File: config.mk
export PLATFORM = ihp-sg13g2
export DESIGN_NAME = cnf_stream_loader
export DESIGN_NICKNAME = d
export VERILOG_FILES = /design/src/rtl/cnf_stream_loader.sv
export SDC_FILE = /design/constraint.sdc
export NUM_CORES = 1
export LEC_CHECK = 0
export BUFFER_PORTS_ARGS = -buffer_cell sg13g2_buf_4
export CORE_MARGIN = 20
export CORE_UTILIZATION = 30
export DETAILED_ROUTE_END_ITERATION = 6
export REMOVE_ABC_BUFFERS = 1
export SLEW_MARGIN = 20
export SYNTH_ARGS = -nofsm -noshare
export SYNTH_HDL_FRONTEND = slang
export SYNTH_SLANG_ARGS = --single-unit
File: constraint.sdc
create_clock -name clock -period 14.8 [get_ports clock]
set_clock_uncertainty 0.05 [all_clocks]
set_input_delay 1.48 -clock clock [delete_from_list [all_inputs] [get_ports clock]]
set_output_delay 1.48 -clock clock [all_outputs]
set_load 0.02 [all_outputs]
File: src/rtl/cnf_stream_loader.sv
// Purpose: turns a signed-literal DIMACS stream into per-clause pos/neg masks for the SAT core.
// Latency: a clause commits one cycle after its terminator; ended/error rise one cycle after the final or offending beat.
// Backpressure: none inside a load (lit_ready stays high every LOAD cycle); beats outside LOAD are ignored.
module cnf_stream_loader #(
  parameter int NUM_VARS    = 8,
  parameter int MAX_CLAUSES = 16,
  parameter int LIT_W       = $clog2(NUM_VARS + 1) + 1
) (
  input  logic                                 clock,
  input  logic                                 reset,
  input  logic                                 load,
  input  logic                                 lit_valid,
  input  logic signed [LIT_W-1:0]              lit_in,
  input  logic                                 lit_last,
  output logic                                 lit_ready,
  output logic [MAX_CLAUSES*NUM_VARS-1:0]      pos_mask,
  output logic [MAX_CLAUSES*NUM_VARS-1:0]      neg_mask,
  output logic [MAX_CLAUSES-1:0]               clause_valid,
  output logic [$clog2(MAX_CLAUSES+1)-1:0]     num_clauses,
  output logic                                 has_empty,
  output logic                                 ended,
  output logic                                 error,
  output logic [1:0]                           err_code
);

  localparam int CNT_W = $clog2(MAX_CLAUSES + 1);

  localparam logic [1:0] S_IDLE  = 2'd0;
  localparam logic [1:0] S_LOAD  = 2'd1;
  localparam logic [1:0] S_DONE  = 2'd2;
  localparam logic [1:0] S_ERROR = 2'd3;

  // Most negative literal has no positive counterpart, so it is always illegal.
  localparam logic [LIT_W-1:0] LIT_MIN  = {1'b1, {(LIT_W-1){1'b0}}};
  localparam logic [LIT_W-1:0] MAG_MAX  = LIT_W'(NUM_VARS);
  localparam logic [CNT_W-1:0] CNT_FULL = CNT_W'(MAX_CLAUSES);

  logic [1:0]          state;
  logic [NUM_VARS-1:0] wpos;
  logic [NUM_VARS-1:0] wneg;
  logic                lit_seen;   // working clause holds at least one literal
  logic                beat_seen;  // any beat accepted since the last load

  logic                beat;
  logic                is_zero;
  logic                range_err;
  logic [LIT_W-1:0]    mag;
  logic [NUM_VARS-1:0] sel;
  logic [NUM_VARS-1:0] wpos_n;
  logic [NUM_VARS-1:0] wneg_n;
  logic                seen_n;
  logic                commit;
  logic                taut;
  logic                set_empty;
  logic                store_en;
  logic                ovf;

  // Decode the current beat: legality, merged working clause and commit outcome.
  always_comb begin
    beat      = (state == S_LOAD) && lit_valid && !load;
    is_zero   = (lit_in == '0);
    mag       = lit_in[LIT_W-1] ? ((~lit_in) + LIT_W'(1)) : lit_in;
    range_err = (lit_in == LIT_MIN) || (mag > MAG_MAX);
    for (int v = 0; v < NUM_VARS; v++) begin
      sel[v] = (mag == LIT_W'(v + 1));
    end
    wpos_n = wpos;
    wneg_n = wneg;
    if (!is_zero) begin
      if (lit_in[LIT_W-1]) wneg_n = wneg | sel;
      else                 wpos_n = wpos | sel;
    end
    seen_n = lit_seen | !is_zero;
    // A final nonzero literal closes its clause implicitly in the same cycle.
    commit = beat && !range_err && (is_zero || lit_last);
    taut   = |(wpos_n & wneg_n);
    // A trailing terminator after other beats only closes the stream; it is not an empty clause.
    set_empty = commit && !seen_n && !(lit_last && beat_seen);
    store_en  = commit && seen_n && !taut && (num_clauses != CNT_FULL);
    ovf       = commit && seen_n && !taut && (num_clauses == CNT_FULL);
  end

  // Control FSM, working clause and clause storage; load always wins over a same-cycle beat.
  always_ff @(posedge clock or posedge reset) begin
    if (reset) begin
      state        <= S_IDLE;
      lit_ready    <= 1'b0;
      ended        <= 1'b0;
      error        <= 1'b0;
      err_code     <= 2'd0;
      has_empty    <= 1'b0;
      pos_mask     <= '0;
      neg_mask     <= '0;
      clause_valid <= '0;
      num_clauses  <= '0;
      wpos         <= '0;
      wneg         <= '0;
      lit_seen     <= 1'b0;
      beat_seen    <= 1'b0;
    end else if (load) begin
      state        <= S_LOAD;
      lit_ready    <= 1'b1;
      ended        <= 1'b0;
      error        <= 1'b0;
      err_code     <= 2'd0;
      has_empty    <= 1'b0;
      pos_mask     <= '0;
      neg_mask     <= '0;
      clause_valid <= '0;
      num_clauses  <= '0;
      wpos         <= '0;
      wneg         <= '0;
      lit_seen     <= 1'b0;
      beat_seen    <= 1'b0;
    end else if (beat) begin
      beat_seen <= 1'b1;
      if (range_err || ovf) begin
        state     <= S_ERROR;
        lit_ready <= 1'b0;
        error     <= 1'b1;
        err_code  <= range_err ? 2'd1 : 2'd2;
      end else begin
        if (commit) begin
          wpos     <= '0;
          wneg     <= '0;
          lit_seen <= 1'b0;
        end else begin
          wpos     <= wpos_n;
          wneg     <= wneg_n;
          lit_seen <= seen_n;
        end
        if (set_empty) has_empty <= 1'b1;
        if (store_en) begin
          for (int k = 0; k < MAX_CLAUSES; k++) begin
            if (num_clauses == CNT_W'(k)) begin
              pos_mask[k*NUM_VARS +: NUM_VARS] <= wpos_n;
              neg_mask[k*NUM_VARS +: NUM_VARS] <= wneg_n;
              clause_valid[k]                  <= 1'b1;
            end
          end
          num_clauses <= num_clauses + CNT_W'(1);
        end
        if (lit_last) begin
          state     <= S_DONE;
          lit_ready <= 1'b0;
          ended     <= 1'b1;
        end
      end
    end
  end

endmodule

==> impl_table.tex, run 1 <==
\begin{tabular}{lr}
\hline
Metric & Value \\
\hline
\multicolumn{2}{l}{\textbf{Status}} \\
Result of the run & finished, final reports clean \\
\multicolumn{2}{l}{\textbf{Global route}} \\
Pin count of the biggest net entering global routing & 9 \\
Global-route wire length before repair & 96300 um \\
Total global routing overflow & 0 \\
Initial antenna violation count & 0 \\
Aggregate global-route resource usage & 0.0776 \\
Number of global-route vias before repair & 11180 \\
\multicolumn{2}{l}{\textbf{Floorplan}} \\
Y dimension of the die & 334 um \\
FP Rows & 77 \\
Die area & 111000 sq um \\
Overall die width & 334 um \\
Boundary Pins & 293 \\
Core area & 85400 sq um \\
Starting density of the core & 0.303 \\
Tapcells & 0 \\
\multicolumn{2}{l}{\textbf{STA}} \\
Post-route clock period utilization & 0.253 \\
Number of hold violations in the final report & 0 \\
Max-slew violation count & 0 \\
Unrepaired setup endpoints after global routing & false \\
Highest attainable clock frequency & 267 MHz \\
Setup Total Neg Slack & 0 ps \\
Finish-stage setup viols & 0 \\
Normalized max-slew margin & 0.605 \\
Post-route worst setup slack & 11050 ps \\
Max-fanout violation count & 0 \\
Worst-Margin Slew & 989 ps \\
Time the final worst path needs with I/O delays and setup & 3750 ps \\
\multicolumn{2}{l}{\textbf{Drt}} \\
Vias per Instance & 6.28 \\
Mean routed wirelength per cell & 41.4 um \\
Routed vias & 10210 \\
Routed Antenna Nets & 0 \\
Total routed wirelength & 67300 um \\
Initial DRC Count & 521 \\
Count of TritonRoute iterations in the first routing pass & 5 \\
DRC violations left & 0 \\
\multicolumn{2}{l}{\textbf{Critical path}} \\
Data arrival, critical path & 3850 ps \\
Crit end category & flop \\
Worst Path Required & 14900 ps \\
Worst Path Max Fanout & 8 \\
CP Launch Type & primary input \\
CP Class & primary input to flop \\
FF-to-FF setup slack & 12170 ps \\
\multicolumn{2}{l}{\textbf{Clocking}} \\
Total CTS buffers & 47 \\
Clock insertion delay at the later pin of the skew report & 270 ps \\
CTS H-Tree Depth & 3 \\
Cells resized by post-CTS repair & 0 \\
Worst-case clock buffer depth & 3 \\
Cts hold-fix bufs & 0 \\
Clock tree from TritonCTS & done \\
Register clock-pin slew on the reported worst setup and hold paths & 20 ps \\
CTS Sinks & 303 \\
Post CTS Setup Buffer Count & 0 \\
Cell at the root of the clock tree & buf\_16 \\
\multicolumn{2}{l}{\textbf{Flow run}} \\
Number of maximum-capacitance violations & 0 \\
\multicolumn{2}{l}{\textbf{Final layout}} \\
Share of final-layout standard cells stronger than drive strength 1 & 0.217 \\
Combined flip-flop and latch cell area & 14800 sq um \\
Count of nets after finishing & 1635 \\
\# diodes & 0 \\
Combined area of the multi-input logic cells & 9460 sq um \\
Commonest cells after routing, fill and taps aside & dfrbpq\_1 (303), buf\_4 (292), nor2b\_1 (267) \\
Signed area change from the synthesized netlist to the final layout & 24.9\% \\
Number of inserted filler cells in the final layout & 5183 \\
Non-filler cells in the finished layout & 1626 \\
Leading cell type in the layout, fill and taps excluded & dfrbpq\_1 \\
\multicolumn{2}{l}{\textbf{Yosys}} \\
Distinct cells, synth & 33 \\
Synth Area per Inst & 21.3 sq um \\
Proportion of synthesized chip area in sequential cells & 0.573 \\
Cell area after synthesis & 25900 sq um \\
Total of flip-flops plus latches after synthesis & 303 \\
Mapped Cells & 1215 \\
Count of warnings emitted by yosys & 1 \\
\multicolumn{2}{l}{\textbf{Pwr}} \\
Peak supply drop & 953 uV \\
Pwr dens & 58.6 nW/um\^{}2 \\
Standby leakage power & 3560 nW \\
\multicolumn{2}{l}{\textbf{Place}} \\
Number of input and output port buffers inserted & 292 \\
Inst Count DP & 1576 \\
Final HPWL from detailed placement & 52800 um \\
Worst Setup Slack post-DPL & 10770 ps \\
Routability congestion estimate from global placement & 0.560 \\
\multicolumn{2}{l}{\textbf{Worst hold path}} \\
Class of the tightest hold or removal check & flop to flop \\
\hline
\end{tabular}
==> critical path, stage by stage <==
cell     delay [ps]
buf_4            70
buf_1           140
nor3_1          110
a21oi_1         170
nor2_2           80
nor4_2          240
buf_1           200
buf_1           180
buf_1           170
nand3_1         370
buf_1           250
buf_1           210
mux2_1          170
==> metrics by stage <==
stage	util	instance area [sq um]	hold WS [ps]	power [mW]
after floorplan	-	24500	224	1.16
after global placement	0.353	30100	235	1.16
after detailed placement	0.353	30100	237	1.17
after CTS	0.379	32300	247	1.90
after global routing	0.379	32300	258	1.93
final	0.379	32300	241	1.89
==> where the power goes <==
group / internal (mW) / switching (mW)
registers: 1.11 / 0.000857
logic: 0.0122 / 0.0323
clock network: 0.482 / 0.253
total: 1.60 / 0.286
==> Yosys cell counts <==
| library cell | number | area share |
|---|---|---|
| buf_8 | 21 | 0.019 |
| dfrbpq_1 | 303 | 0.57 |
| nor4_1 | 7 | 0.0029 |
| a21o_1 | 3 | 0.0015 |
| or2_1 | 1 | 0.00035 |
| buf_4 | 21 | 0.012 |
| buf_2 | 11 | 0.0039 |
| a21oi_1 | 28 | 0.0098 |
| mux2_1 | 261 | 0.18 |
| and3_2 | 2 | 0.00098 |
| nor3_2 | 1 | 0.00063 |
| inv_2 | 1 | 0.00028 |
| nand4_1 | 20 | 0.0084 |
| nor2b_1 | 267 | 0.094 |
| a221oi_1 | 17 | 0.0095 |
| and2_1 | 26 | 0.0091 |
| and4_1 | 11 | 0.0062 |
| a21oi_2 | 5 | 0.0028 |
| nor4_2 | 2 | 0.0017 |
| nand2b_1 | 20 | 0.0070 |
| buf_1 | 64 | 0.018 |
| a22oi_1 | 5 | 0.0021 |
| inv_1 | 40 | 0.0084 |
| or4_1 | 2 | 0.0011 |
| nand3b_1 | 4 | 0.0020 |
| nand2_1 | 9 | 0.0025 |
| nor3_1 | 14 | 0.0049 |
| or3_1 | 1 | 0.00049 |
| nand3_1 | 10 | 0.0035 |
| o21ai_1 | 7 | 0.0025 |
| nor2_1 | 29 | 0.0081 |
| nor2_2 | 1 | 0.00042 |
| and3_1 | 1 | 0.00049 |
==> final cells by class <==
| cell class | instances | area share |
|---|---|---|
| timing repair buffer | 478 | 0.173 |
| sequential | 303 | 0.459 |
| multi-input combinational | 754 | 0.293 |
| clock buffer | 49 | 0.0687 |
| inverter | 41 | 0.00696 |
| clock inverter | 1 | 0.000168 |
==> kinds of logic (layout without fill, tap and decap cells) <==
group           after synthesis  after routing  share of synthesized area
simple gates                428            428                      0.154
buf+inv                     158            569                     0.0614
mux                         261            261                      0.183
compound gates               65             65                     0.0282
flops                       303            303                      0.573
==> layer usage <==
layer	share of wire	wire length, um	global-route usage
Metal2	0.50	33800	0.177
Metal3	0.48	32600	0.136
Metal4	0.013	857	0.000684
Metal5	0.00042	28	0
==> sequential cells by signal, summed over array words and instances, names as in the netlist <==
register,cells
neg_mask,128
wpos,8
error,1
wneg,8
ended,1
clause_valid,16
err_code,2
lit_ready,1
has_empty,1
lit_seen,1
num_clauses,5
beat_seen,1
state,2
pos_mask,128
==> path summary, 6_finish.rpt <==
path                            cells after the start                     endpoint                        start
worst max register to register                      9     pos_mask[73]$_DFFE_PP0P_         state[0]$_DFFE_PP0P_
worst min register to register                      2  clause_valid[7]$_DFFE_PP0P_  clause_valid[7]$_DFFE_PP0P_
worst min-delay path                                2  clause_valid[7]$_DFFE_PP0P_  clause_valid[7]$_DFFE_PP0P_
worst max-delay path                               13     neg_mask[66]$_DFFE_PP0P_                    lit_in[2]
min in group asynchronous                           2    pos_mask[121]$_DFFE_PP0P_                        reset
max in group asynchronous                           9     neg_mask[63]$_DFFE_PP0P_                        reset
Power figures use the tool's default switching activity.
==> inputs of run 2 (changes only) <==
- ABC_AREA: unset -> 1
- clock period: 14.8 -> 3.7 ns (I/O delays scaled with it)
==> run 2 against run 1 <==
- synthesized cell count rose by 1.6%
- power grew to 4.0 times the previous value
- largest cell class unchanged
- clock power grew to 3.7 times the previous value
- die area shrank 9.6%
- core utilization increased by 0.79 points
- first-iteration DRC count decreased by 0.19%
- sequential share of layout area is 5.0 points higher
- final cell count is 1.9% higher
- combinational power grew to 6.7 times the previous value
==> impl_table.tex, run 2 <==
\begin{tabular}{lr}
\hline
Metric & Value \\
\hline
\multicolumn{2}{l}{\textbf{Clocking}} \\
CTS H-Tree Depth & 3 (unchanged) \\
Clock insertion delay at the later pin of the skew report & 320 ps (+50 ps) \\
Cell at the root of the clock tree & buf\_8 \\
Cts hold-fix bufs & 0 (unchanged) \\
Clock tree from TritonCTS & done \\
Register clock-pin slew on the reported worst setup and hold paths & 30 ps (about the same) \\
Cells resized by post-CTS repair & 0 (unchanged) \\
Worst-case clock buffer depth & 3 (unchanged) \\
Total CTS buffers & 47 (unchanged) \\
CTS Sinks & 303 (unchanged) \\
Post CTS Setup Buffer Count & 0 (unchanged) \\
\multicolumn{2}{l}{\textbf{Pwr}} \\
Logic gate share of total power & 0.040 (+0.016) \\
Switching power as a share of total power & 0.158 (+0.00741) \\
Net load switching power & 1.19 mW (+320\%) \\
Standby leakage power & 3110 nW (-13\%) \\
Pwr dens & 258 nW/um\^{}2 (+340\%) \\
Peak supply drop & 7050 uV (+640\%) \\
Share of total power in sequential cells & 0.601 (+0.014) \\
Internal power contribution & 6.34 mW (+300\%) \\
Clock network power share & 0.359 (-0.030) \\
\multicolumn{2}{l}{\textbf{Status}} \\
Result of the run & finished, final reports clean \\
\multicolumn{2}{l}{\textbf{Critical path}} \\
Most frequent cell on the critical path & buf\_1 \\
CP Class & primary input to flop \\
Stage delay of the slowest cell on the critical path & 190 ps (-180 ps) \\
CP max stage cell & buf\_1 \\
FF-to-FF setup slack & 1270 ps (-10900 ps) \\
Worst Path Max Fanout & 8 (unchanged) \\
CP Launch Type & primary input \\
Data arrival, critical path & 2620 ps (-1230 ps) \\
Crit end category & flop \\
Ordered list of cells on the worst path & buf\_4 > inv\_1 > nand2\_2 > nand3\_1 > nand3b\_1 > nand3b\_1 > nor3\_2 > nor2b\_2 > nand2\_2 > nor2\_2 > inv\_4 > buf\_1 > nor2b\_2 > nor2\_2 > buf\_1 > buf\_1 > buf\_1 > o21ai\_1 \\
Worst Path Required & 3830 ps (-11070 ps) \\
\multicolumn{2}{l}{\textbf{STA}} \\
Unrepaired setup endpoints after global routing & false \\
Hold slack & 169 ps (-71.9 ps) \\
Max-fanout violation count & 0 (unchanged) \\
Finish-stage setup viols & 0 (unchanged) \\
Number of hold violations in the final report & 0 (unchanged) \\
Normalized max-slew margin & 0.860 (+0.255) \\
Time the final worst path needs with I/O delays and setup & 2490 ps \\
Max-slew violation count & 0 (unchanged) \\
Worst-Margin Slew & 350 ps (-639 ps) \\
Highest attainable clock frequency & 401 MHz \\
Post-route clock period utilization & 0.674 \\
\multicolumn{2}{l}{\textbf{Final layout}} \\
Cell area after layout & 29200 sq um (-9.8\%) \\
Leading cell type in the layout, fill and taps excluded & nand2\_1 \\
Signed area change from the synthesized netlist to the final layout & 26.3\% \\
Count of nets after finishing & 1666 (+1.9\%) \\
\# diodes & 0 (unchanged) \\
Number of inserted filler cells in the final layout & 4579 (-12\%) \\
Share of final-layout standard cells stronger than drive strength 1 & 0.229 (+0.0116) \\
Top flop regs & neg\_mask x128, pos\_mask x128, clause\_valid x16 \\
Combined flip-flop and latch cell area & 14800 sq um (unchanged) \\
Non-filler cells in the finished layout & 1657 (+1.9\%) \\
Commonest cells after routing, fill and taps aside & nand2\_1 (336), dfrbpq\_1 (303), buf\_4 (292) \\
Combined area of the multi-input logic cells & 6450 sq um (-32\%) \\
\multicolumn{2}{l}{\textbf{Yosys}} \\
Post-synthesis xor/xnor area fraction & 0.00126 (+0.00126) \\
Fraction of synthesized area in multiplexers & 0 (-0.183) \\
Total of flip-flops plus latches after synthesis & 303 (unchanged) \\
Proportion of synthesized chip area in sequential cells & 0.643 (+0.0699) \\
Area share of and/or/nand/nor cells after synthesis & 0.167 (+0.0128) \\
Main combinational cell family by area after synthesis & simple AND/OR/NAND/NOR gates \\
Post-synth top cells & nand2\_1 (336), dfrbpq\_1 (303), o21ai\_1 (250), inv\_1 (71), nor2\_1 (58) \\
Top cells by area in the synthesized netlist & dfrbpq\_1 (64\%), nand2\_1 (11\%), o21ai\_1 (9.8\%) \\
Synth Area per Inst & 18.7 sq um (-12\%) \\
Mapped Cells & 1234 (+1.6\%) \\
Largest area contributor in the synthesized netlist & dfrbpq\_1 \\
Most frequently used cell type in the post-synthesis netlist & nand2\_1 \\
Distinct cells, synth & 28 (-15\%) \\
Ys flop type & dfrbpq\_1 \\
Count of warnings emitted by yosys & 1 (unchanged) \\
Compound-cell area share of the yosys netlist & 0.111 (+0.0829) \\
Synth top area share & 0.643 (+0.0699) \\
Cell area after synthesis & 23100 sq um (-11\%) \\
\multicolumn{2}{l}{\textbf{Global route}} \\
Pin count of the biggest net entering global routing & 9 (unchanged) \\
Aggregate global-route resource usage & 0.0754 (-0.00214) \\
Total global routing overflow & 0 (unchanged) \\
Initial antenna violation count & 0 (unchanged) \\
Global-route wire length before repair & 86000 um (-11\%) \\
Number of global-route vias before repair & 10489 (-6.2\%) \\
\multicolumn{2}{l}{\textbf{Drt}} \\
Routed vias & 10090 (-1.2\%) \\
Mean routed wirelength per cell & 35.7 um (-14\%) \\
Total routed wirelength & 59100 um (-12\%) \\
Routed Antenna Nets & 0 (unchanged) \\
Count of TritonRoute iterations in the first routing pass & 4 (-1) \\
Vias per Instance & 6.09 (-3.0\%) \\
Initial DRC Count & 520 (-0.19\%) \\
DRC violations left & 0 (unchanged) \\
\multicolumn{2}{l}{\textbf{Place}} \\
Inst Count DP & 1607 (+2.0\%) \\
Cell area after placement & 27100 sq um (-9.9\%) \\
Final HPWL from detailed placement & 47000 um (-11\%) \\
Routability congestion estimate from global placement & 0.586 (+4.6\%) \\
Number of input and output port buffers inserted & 292 (unchanged) \\
\multicolumn{2}{l}{\textbf{Floorplan}} \\
Boundary Pins & 293 (unchanged) \\
Die area & 101000 sq um (-9.6\%) \\
Core area & 75400 sq um (-12\%) \\
FP Rows & 72 (-6.5\%) \\
Overall die width & 317 um (-4.9\%) \\
Starting density of the core & 0.306 (+0.00285) \\
Tapcells & 0 (unchanged) \\
Y dimension of the die & 317 um (-4.9\%) \\
\multicolumn{2}{l}{\textbf{Flow run}} \\
Number of maximum-capacitance violations & 0 (unchanged) \\
\multicolumn{2}{l}{\textbf{Worst hold path}} \\
Class of the tightest hold or removal check & primary input to flop \\
\hline
\end{tabular}
==> run 2: worst paths after layout <==
kind / from / endpoint / cells after the start
max: lit_in[2] / pos_mask[92]$_DFFE_PP0P_ / 18
min: load / clause_valid[3]$_DFFE_PP0P_ / 2
max reg2reg: state[0]$_DFFE_PP0P_ / pos_mask[92]$_DFFE_PP0P_ / 15
min reg2reg: neg_mask[73]$_DFFE_PP0P_ / neg_mask[73]$_DFFE_PP0P_ / 2
max in group asynchronous: reset / pos_mask[40]$_DFFE_PP0P_ / 7
min in group asynchronous: reset / pos_mask[58]$_DFFE_PP0P_ / 3
==> run 2: cell families (layout without fill, tap and decap cells) <==
kind of cell | count (synthesis) | after routing
AND/OR/NAND/NOR | 493 | 493
flip-flops | 303 | 303
buffers and inverters | 156 | 579
XOR/XNOR | 2 | 2
AO/OA/AOI/OAI | 280 | 280
==> run 2: layer usage <==
metal | vias up | global-route usage | wire length [um]
Metal5 | - | 0 | 27
Metal4 | 6 | 0.000964 | 1090
Metal3 | 151 | 0.128 | 28000
Metal2 | 4836 | 0.177 | 30000
Metal1 | 5097 | - | -
==> run 2: area by class of cell <==
class | count | share of cell area
multi-input cells | 775 | 0.221
flip-flops and latches | 303 | 0.509
inverters | 73 | 0.0139
clock buffers | 49 | 0.0695
clock inverters | 1 | 0.000187
repair buffers | 456 | 0.186
==> run 2: worst max-delay path, delay by kind of cell <==
| kind | cells | cell delay [ps] |
|---|---|---|
| AND/OR/NAND/NOR | 10 | 1280 |
| AO/OA/AOI/OAI | 1 | 110 |
| buffers and inverters | 7 | 880 |
==> run 2: power groups by stage <==
stage / Sequential [mW] / Combinational (mW) / Clock, mW
3_5_place_dp: 4.56 / 0.304 / 0
6_report: 4.53 / 0.301 / 2.71
3_3_place_gp: 4.56 / 0.300 / 0
5_1_grt: 4.53 / 0.331 / 2.85
4_1_cts: 4.53 / 0.306 / 2.73
2_1_floorplan: 4.65 / 0.113 / 0
==> run 2: through the flow <==
step	setup TNS (ps)	utilization	power (mW)	setup slack (ps)
2_1_floorplan	-617320	-	4.76	-2040
3_3_place_gp	0	0.360	4.86	978
3_5_place_dp	0	0.360	4.87	889
4_1_cts	0	0.387	7.57	1240
5_1_grt	0	0.387	7.71	997
6_report	0	0.387	7.54	1210
==> inputs of run 3 (changes only) <==
- clock period: 3.7 -> 2.3 ns (I/O delays scaled with it)
==> run 3 against run 2 <==
- final cell count increased by 2.5%
- sequential share of layout area decreased by 0.74 points
- via count rose by 1.1%
- clock-buffer cell count unchanged
- critical path depth increased by 2
- sequential power rose by 61%
- register-to-register slack got worse by 860 ps
- clock power rose by 60%
- worst hold slack got worse by 100 ps
- non-clock buffer count rose by 42
- power increased by 61%
- design area grew 1.5%
- largest cell class unchanged
- highest routed layer unchanged
==> impl_table.tex, run 3 (synthesis results as in run 2) <==
\begin{tabular}{lr}
\hline
Metric & Value \\
\hline
\multicolumn{2}{l}{\textbf{Critical path}} \\
Worst Path Max Fanout & 7 (-1) \\
Top delay family on crit path & simple AND/OR/NAND/NOR gates \\
CP max stage cell & nor2\_2 \\
Stage delay of the slowest cell on the critical path & 280 ps (+90 ps) \\
Data arrival, critical path & 2100 ps (-520 ps) \\
Number of buffer and inverter stages on the critical path & 4 (-3) \\
Ordered list of cells on the worst path & buf\_4 > nor2\_2 > nor2\_2 > o21ai\_1 > nand2\_1 > nor2\_1 > nand3\_1 > nand2\_1 > nand2\_1 > nand2\_1 > nor2b\_2 > nand2\_2 > nor2\_2 > inv\_4 > buf\_2 > nor2b\_1 > nor2\_2 > buf\_1 > nand2\_1 > o21ai\_1 \\
Worst Path Required & 2430 ps (-1400 ps) \\
CP Class & primary input to flop \\
Crit end category & flop \\
CP Launch Type & primary input \\
Most frequent cell on the critical path & nand2\_1 \\
\multicolumn{2}{l}{\textbf{Floorplan}} \\
Starting density of the core & 0.306 (unchanged) \\
Core area & 75400 sq um (unchanged) \\
Overall die width & 317 um (unchanged) \\
Tapcells & 0 (unchanged) \\
FP Rows & 72 (unchanged) \\
Die area & 101000 sq um (unchanged) \\
Boundary Pins & 293 (unchanged) \\
Y dimension of the die & 317 um (unchanged) \\
\multicolumn{2}{l}{\textbf{Worst hold path}} \\
Class of the tightest hold or removal check & primary input to flop \\
\multicolumn{2}{l}{\textbf{Final layout}} \\
Leading cell type in the layout, fill and taps excluded & nand2\_1 \\
Combined flip-flop and latch cell area & 14800 sq um (unchanged) \\
Cell area after layout & 29600 sq um (+1.5\%) \\
Signed area change from the synthesized netlist to the final layout & 28.2\% \\
Number of inserted filler cells in the final layout & 4563 (-0.35\%) \\
Top flop regs & neg\_mask x128, pos\_mask x128, clause\_valid x16 \\
Count of nets after finishing & 1708 (+2.5\%) \\
Commonest cells after routing, fill and taps aside & nand2\_1 (336), dfrbpq\_1 (303), buf\_4 (299) \\
Combined area of the multi-input logic cells & 6450 sq um (unchanged) \\
\# diodes & 0 (unchanged) \\
Share of final-layout standard cells stronger than drive strength 1 & 0.238 (+0.00906) \\
\multicolumn{2}{l}{\textbf{Drt}} \\
Metal3 Wirelength & 28200 um (+0.77\%) \\
DRC violations left & 0 (unchanged) \\
Vias per Instance & 6.00 (-1.4\%) \\
Routed vias & 10198 (+1.1\%) \\
Count of TritonRoute iterations in the first routing pass & 5 (+1) \\
Wire length on Metal4 & 1060 um (-3.0\%) \\
Total routed wirelength & 59700 um (+1.0\%) \\
Initial DRC Count & 486 (-6.5\%) \\
Mean routed wirelength per cell & 35.1 um (-1.5\%) \\
Routed Antenna Nets & 0 (unchanged) \\
Wire length on Metal2 & 30400 um (+1.4\%) \\
\multicolumn{2}{l}{\textbf{STA}} \\
Highest attainable clock frequency & 507 MHz \\
Time the final worst path needs with I/O delays and setup & 1970 ps \\
Post-route clock period utilization & 0.857 \\
Setup Total Neg Slack & 0 ps (unchanged) \\
Max-slew violation count & 0 (unchanged) \\
Number of hold violations in the final report & 0 (unchanged) \\
Worst-Margin Slew & 380 ps (+29.2 ps) \\
Normalized max-slew margin & 0.849 (-0.0116) \\
Unrepaired setup endpoints after global routing & false \\
Finish-stage setup viols & 0 (unchanged) \\
Max-fanout violation count & 0 (unchanged) \\
\multicolumn{2}{l}{\textbf{Clocking}} \\
Cells resized by post-CTS repair & 0 (unchanged) \\
CTS H-Tree Depth & 3 (unchanged) \\
Post CTS Setup Buffer Count & 0 (unchanged) \\
CTS Sinks & 303 (unchanged) \\
Total CTS buffers & 47 (unchanged) \\
Clock insertion delay at the later pin of the skew report & 330 ps (about the same) \\
Cell at the root of the clock tree & buf\_8 \\
Cts hold-fix bufs & 0 (unchanged) \\
Clock tree from TritonCTS & done \\
Worst-case clock buffer depth & 3 (unchanged) \\
Register clock-pin slew on the reported worst setup and hold paths & 30 ps (about the same) \\
\multicolumn{2}{l}{\textbf{Place}} \\
Final HPWL from detailed placement & 47800 um (+1.8\%) \\
Routability congestion estimate from global placement & 0.579 (-1.1\%) \\
Number of input and output port buffers inserted & 292 (unchanged) \\
Cell area after placement & 27600 sq um (+1.6\%) \\
\multicolumn{2}{l}{\textbf{Global route}} \\
Global-route wire length before repair & 86600 um (+0.70\%) \\
Total global routing overflow & 0 (unchanged) \\
Number of global-route vias before repair & 10629 (+1.3\%) \\
Pin count of the biggest net entering global routing & 9 (unchanged) \\
Aggregate global-route resource usage & 0.0762 (+0.000743) \\
Initial antenna violation count & 0 (unchanged) \\
\multicolumn{2}{l}{\textbf{Pwr}} \\
Standby leakage power & 3090 nW (-0.68\%) \\
Peak supply drop & 11400 uV (+62\%) \\
Pwr dens & 410 nW/um\^{}2 (+59\%) \\
\multicolumn{2}{l}{\textbf{Status}} \\
Result of the run & finished, final reports clean \\
\multicolumn{2}{l}{\textbf{Flow run}} \\
Number of maximum-capacitance violations & 0 (unchanged) \\
\hline
\end{tabular}
==> run 3: cell type report <==
cell class | instances | area share
Clock buffer | 49 | 0.0685
Sequential cell | 303 | 0.502
Timing Repair Buffer | 498 | 0.198
Inverter | 73 | 0.0137
Clock inverter | 1 | 0.000184
Multi-Input combinational cell | 775 | 0.218
==> run 3: path summary, 6_finish.rpt <==
path,slack (ps),endpoint,from,depth (start not counted)
worst min-delay path,70,ended$_DFFE_PP0P_,lit_last,3
worst min register to register,240,pos_mask[126]$_DFFE_PP0P_,pos_mask[126]$_DFFE_PP0P_,2
worst max register to register,410,pos_mask[73]$_DFFE_PP0P_,state[0]$_DFFE_PP0P_,14
max in group asynchronous,1190,pos_mask[8]$_DFFE_PP0P_,reset,6
min in group asynchronous,220,pos_mask[88]$_DFFE_PP0P_,reset,2
worst max-delay path,330,neg_mask[46]$_DFFE_PP0P_,lit_in[1],20
==> run 3: worst min-delay path, cell delays in order <==
cell,delay [ps]
buf_4,70
nand3_1,40
a21oi_1,50
==> run 3: power by group <==
part           switching, mW  internal (mW)
clock network           1.53           2.81
registers             0.0385           7.25
logic                  0.339          0.169
==> run 3: stage by stage <==
step	hold slack, ps	utilization	std cells	setup slack [ps]	power [mW]
6_report	68.4	0.393	1699	329	12.1
5_1_grt	43.3	0.393	1699	90.9	12.4
4_1_cts	43.6	0.393	1699	334	12.2
3_5_place_dp	234	0.366	1649	-18.2	7.86
3_3_place_gp	230	0.366	1649	64.9	7.85
2_1_floorplan	222	-	1151	-3300	7.66
==> run 3: per-layer routing <==
layer   vias to the layer above  track usage  share of wire
Metal5                        -            0        0.00044
Metal1                     5193            -              -
Metal2                     4850        0.179           0.51
Metal3                      153        0.129           0.47
Metal4                        2      0.00151          0.018
